$ cat src/rtl/pattern_scan_ctrl.sv
// Purpose: word-at-a-time controller around a serial Moore pattern detector.
// Latency: WIDTH cycles from accepted start to the one-cycle done pulse; hit/count lag each bit by 1 cycle.
// Backpressure: none; start is only honoured in IDLE and ignored while busy or done.
//
// Ports:
//   clk    - rising-edge clock
//   rst    - asynchronous active-low reset
//   start  - pass request, sampled in IDLE only
//   data   - WIDTH-bit word, scanned MSB first, captured on accept
//   pat    - PLEN-bit pattern, captured on accept
//   ovl    - 1 = overlapping matches, 0 = non-overlapping, captured on accept
//   busy   - high while bits are being shifted
//   done   - one-cycle pulse when the pass completes
//   hit    - Moore match output, decoded from registered state only
//   count  - matches in the current/last pass, held until the next accept
module pattern_scan_ctrl #(
    parameter int WIDTH = 16,
    parameter int PLEN  = 4,
    parameter int CW    = $clog2(WIDTH + 1)
) (
    input  logic             clk,
    input  logic             rst,
    input  logic             start,
    input  logic [WIDTH-1:0] data,
    input  logic [PLEN-1:0]  pat,
    input  logic             ovl,
    output logic             busy,
    output logic             done,
    output logic             hit,
    output logic [CW-1:0]    count
);

    localparam int            VW        = $clog2(PLEN + 1);
    localparam logic [VW-1:0] VFULL     = VW'(PLEN);
    localparam logic [CW-1:0] BITS_LAST = CW'(WIDTH - 1);
    localparam logic [CW-1:0] CNT_MAX   = '1;

    typedef enum logic [1:0] {
        IDLE,
        SHIFT,
        DONE
    } state_t;

    state_t           state;
    logic [WIDTH-1:0] shreg;
    logic [PLEN-1:0]  hist;
    logic [PLEN-1:0]  pat_q;
    logic             ovl_q;
    logic [VW-1:0]    vcnt;    // number of valid history bits, saturating at PLEN
    logic [CW-1:0]    bitcnt;

    logic [PLEN-1:0]  hist_nxt;
    logic [VW-1:0]    vcnt_nxt;
    logic             hit_nxt;

    // A match needs a full window of bits collected since the pass began
    // (or, in non-overlapping mode, since the previous match).
    assign hit = (hist == pat_q) && (vcnt == VFULL);

    // Look-ahead of the detector so count can move on the same edge that
    // raises hit, keeping both aligned to the same bit.
    always_comb begin
        hist_nxt = {hist[PLEN-2:0], shreg[WIDTH-1]};
        if (!ovl_q && hit) begin
            // The incoming bit is the first bit of a fresh window.
            vcnt_nxt = VW'(1);
        end else if (vcnt == VFULL) begin
            vcnt_nxt = VFULL;
        end else begin
            vcnt_nxt = vcnt + VW'(1);
        end
        hit_nxt = (hist_nxt == pat_q) && (vcnt_nxt == VFULL);
    end

    always_ff @(posedge clk or negedge rst) begin
        if (!rst) begin
            state  <= IDLE;
            busy   <= 1'b0;
            done   <= 1'b0;
            shreg  <= '0;
            hist   <= '0;
            pat_q  <= '0;
            ovl_q  <= 1'b0;
            vcnt   <= '0;
            bitcnt <= '0;
            count  <= '0;
        end else begin
            case (state)
                IDLE: begin
                    if (start) begin
                        state  <= SHIFT;
                        busy   <= 1'b1;
                        shreg  <= data;
                        pat_q  <= pat;
                        ovl_q  <= ovl;
                        hist   <= '0;
                        vcnt   <= '0;
                        bitcnt <= '0;
                        count  <= '0;
                    end
                end
                SHIFT: begin
                    hist   <= hist_nxt;
                    shreg  <= {shreg[WIDTH-2:0], 1'b0};
                    vcnt   <= vcnt_nxt;
                    bitcnt <= bitcnt + CW'(1);
                    if (hit_nxt && (count != CNT_MAX)) begin
                        count <= count + CW'(1);
                    end
                    if (bitcnt == BITS_LAST) begin
                        state <= DONE;
                        busy  <= 1'b0;
                        done  <= 1'b1;
                    end
                end
                DONE: begin
                    // hist/vcnt are left alone so hit holds its final value.
                    state <= IDLE;
                    done  <= 1'b0;
                end
                default: begin
                    state <= IDLE;
                    busy  <= 1'b0;
                    done  <= 1'b0;
                end
            endcase
        end
    end

endmodule

$ cat config.mk
export PLATFORM = ihp-sg13g2
export DESIGN_NAME = pattern_scan_ctrl
export DESIGN_NICKNAME = d
export VERILOG_FILES = /design/src/rtl/pattern_scan_ctrl.sv
export SDC_FILE = /design/constraint.sdc
export NUM_CORES = 1
export LEC_CHECK = 0
export BUFFER_PORTS_ARGS = -buffer_cell sg13g2_buf_1
export CAP_MARGIN = 40
export CORE_UTILIZATION = 57
export CTS_CLUSTER_DIAMETER = 40
export CTS_CLUSTER_SIZE = 4
export DETAILED_ROUTE_END_ITERATION = 10
export PLACE_DENSITY_LB_ADDON = 0.2
export SLEW_MARGIN = 20
export SYNTH_ARGS = -nofsm -noshare
export SYNTH_HDL_FRONTEND = slang
export SYNTH_SLANG_ARGS = --single-unit
$ cat constraint.sdc
create_clock -name clk -period 1.2 [get_ports clk]
set_input_delay 0.12 -clock clk [delete_from_list [all_inputs] [get_ports clk]]
set_output_delay 0.12 -clock clk [all_outputs]
set_load 0.1 [all_outputs]
==> impl_summary.md <==
Outcome
The run finished with clean final reports.

Timing
For the final routed database, the setup TNS stands at 0 ps. For the pin with the worst max-slew slack, the measured transition is 426 ps. Hold is met by 74.0 ps. The headroom to the max-slew limit is 83.0%.

The number of max-fanout violations in the final report is 0. The worst setup skew after layout is 4.74 ps. The final worst-path cycle share is 94.6%. The final count of negative-setup-slack endpoints is 0. The slack of the critical path is 64.4 ps. After layout, the minimum clock period comes to 1140 ps. Timing would allow up to 881 MHz. The number of hold-slack violations in the final timing report came to 0. The number of max-slew violations in the final report is 0.

Detailed routing
After detailed routing, the average wire length per cell comes to 24.4 um. The violation count after the first detailed-routing iteration is 81. The final route contains 1541 vias. The final layout contains routed wiring with a total length of 6170 um. Summed over all nets, wire length on Metal3 after detailed routing comes to 2550 um. The ratio of routed vias to standard cells is 6.09. The number of optimization iterations in the first detailed-route pass is 4. Once detail routing completed, the nets flagged for antenna violations numbered 0. In the detailed route, the total length drawn on Metal4 is 82 um.

The routed length on Metal2 is 3540 um. For this run, design rule violations remaining after detail routing come to 0. The highest routing layer actually used is Metal4.

Yosys
The flip-flop and latch count after synthesis is 42. Summing every instance area after synthesis gives 3820 sq um. The cell count after synthesis is 191. Ranked by total cell area, the synthesized netlist is headed by sg13g2_dfrbpq_1 (54%), sg13g2_mux2_1 (17%), sg13g2_xor2_1 (3.4%). sg13g2_dfrbpq_1 takes more of the synthesized area than any other cell. The sequential cell area fraction in the yosys report is 53.8%. The share of the synthesized area in the top cell type is 53.8%. For this run, the leading register cell type out of synthesis is sg13g2_dfrbpq_1.

The netlist uses 30 different library cells. Each instance of the synthesized netlist takes up on average 20.0 sq um. The number of synthesis warnings is 1. The post-synth net total is 215.

Power
Dividing total power by cell area gives a power density of 1370 nW/um^2. The static leakage is 156 nW. VDD sags by at most 15.4 mV. The design draws 5.97 mW.

Worst hold path
The number of cells traversed by the worst hold path is 3. The worst hold path begins at data[0]. The path type of the worst min-delay path is in2reg. The endpoint of the worst hold path is shreg[0].

Critical path
The startpoint of the lowest-slack register-to-register path is vcnt[1]. The nature of the critical path startpoint is a register. For the worst setup path, the data required time is 1080 ps. The maximum fanout count along the critical path is 4.

The critical path is of the reg2out type. The top cell family by delay on the critical path is simple AND/OR/NAND/NOR gates. The standard cell with the maximum stage delay on the critical path is sg13g2_dfrbpq_1. The worst register-to-register path ends at count[0]. At the worst endpoint, the arrival time is 1020 ps.

Counting cells, the worst reg-to-reg path comes to 5. The worst setup path is captured at an output pin. Together, buffers and inverters on the worst path number 1.

The critical path goes through xor2_1 > nor4_2 > and2_2 > buf_8. The setup check on the worst reg-to-reg path leaves a slack of 70 ps. The biggest cell delay along the critical path is 210 ps.

Final layout
The multi-input combinational cells in the finished layout cover a total of 1630 sq um. Once layout is complete, the utilization of the core stands at 67.4%. The total inserted antenna cells is 0. The fill cell total of the finished layout is 310. Summing all flip-flop and latch instances after layout gives 2070 sq um. Compared with the post-synthesis result, the final layout area differs by 14.2%. Leaving out fill and tap cells, the most frequent cells in the layout are sg13g2_buf_1 (46), sg13g2_mux2_1 (36), sg13g2_dfrbpq_1 (35), sg13g2_inv_1 (18), sg13g2_o21ai_1 (13). Once layout is complete, the cells apart from fillers number 253. After routing the design area is 4370 sq um. The most frequent standard cell in the layout excluding fill and tap cells is sg13g2_buf_1. Cells with a size suffix above 1 make up 12.6% of the layout. The layout net count is 273.

Floorplanning
After floorplanning, the core was divided into 21 placement rows. The die is 117 um tall. For this design the top-level I/O count stands at 32.

The die area is 13700 sq um. The well-tap cell count is 0. The overall die width is 117 um. The core box area is 6480 sq um. The starting utilization of the core area is 59.0%.

Global routing
The number of antenna violations at the first check in global routing is 0. The first global-routing pass estimated 10000 um of wire. The global routing usage summed across all routing layers is 6.57%. The overflow left after global routing is 0. Entering global routing, the biggest net connects 9 pins.

The via count of the first global-routing pass is 1662.

Clock tree
Counting every sink on the clock net gives 42. CTS built an H-tree with a depth of 3. The maximum buffer depth of the clock tree is 2.

CTS placed an instance of sg13g2_buf_4 at the clock tree root. The count of hold buffers inserted by post-cts repair is 0. The TritonCTS clock tree is done. Counting the buffers created by CTS gives 9.

Clock-pin slew was measured on the worst setup and hold paths at 40 ps. For the worst-skew pair, the clock arrives at the later sink with an insertion delay of 230 ps.

Placed design
During placement, the flow inserted port buffers numbering 31. Summing all placed instances gives a cell area of 4170 sq um. The congestion estimate from routability-driven global placement came to 0.485. Including well taps, the total number of placed cells is 235. The wire-length estimate of the detail-placed layout is 4740 um. The post-place setup slack is 92.4 ps.

Flow run
The max capacitance violation total is 0.
-- power breakdown --
group | total [mW] | internal (mW) | switching [mW]
sequential | 3.15 | 2.81 | 0.344
clock | 0.613 | 0.290 | 0.322
combinational | 2.21 | 1.08 | 1.12
total | 5.97 | 4.18 | 1.79
-- per-layer routing --
metal	vias up	track usage (%)
Metal3	21	9.79
Metal5	-	0
Metal4	0	0
Metal2	695	17.5
Metal1	825	-
-- worst max-delay path by stage --
stage | start | endpoint | slack [ps] | cells past startpoint
final | hist[2] | hit | 60 | 4
after global routing | hist[2] | hit | -5 | 4
after CTS | hist[1] | hit | 20 | 4
after detailed placement | vcnt[1] | count[0] | 90 | 5
after global placement | state[0] | shreg[15] | 120 | 5
after floorplan | hist[1] | vcnt[2] | 90 | 5
-- what timing repair did --
action	4_1_cts	5_1_grt
endpoints found under the setup margin	0	3
resized for setup	0	4
setup buffers	0	3
-- cell usage after synthesis (2+ instances only) --
cell             instances
sg13g2_nand4_1           5
sg13g2_o21ai_1          13
sg13g2_nor3_1            2
sg13g2_nor2b_1           5
sg13g2_a22oi_1          10
sg13g2_nand3_1           3
sg13g2_a21o_1            5
sg13g2_nor2_1           11
sg13g2_and4_1            2
sg13g2_buf_2             4
sg13g2_inv_1            12
sg13g2_a21oi_1           3
sg13g2_or2_1             2
sg13g2_nand2b_1          2
sg13g2_nand2_1          11
sg13g2_buf_1             2
sg13g2_dfrbpq_1         42
sg13g2_a21oi_2           2
sg13g2_xor2_1            9
sg13g2_mux2_1           36
-- tightest hold or removal path, delay by kind of cell --
kind	cells	cell delay, ps
AO/OA/AOI/OAI	1	60
buffers and inverters	2	80
-- registers in the layout (all words and copies together) (netlist names) --
register,flops
shreg,16
bitcnt,5
count,5
hist,4
pat_q,4
vcnt,3
state,2
busy,1
done,1
ovl_q,1
-- logic make-up after synthesis --
group | Yosys count | synth area share, %
buffers and inverters | 19 | 3.65
xor gates and xnor gates | 10 | 3.80
AOI/OAI and AO/OA | 33 | 9.06
DFF | 42 | 53.8
and+or+nand+nor | 51 | 12.6
muxes | 36 | 17.1
-- layout make-up --
cell class | count | share of cell area [%]
clock buffer | 9 | 2.99
clock inverter | 6 | 0.748
inverter | 12 | 1.50
multi-input combinational | 130 | 37.3
sequential | 42 | 47.4
timing repair buffer | 54 | 10.1
No activity file was read; power rests on OpenSTA's default activity.
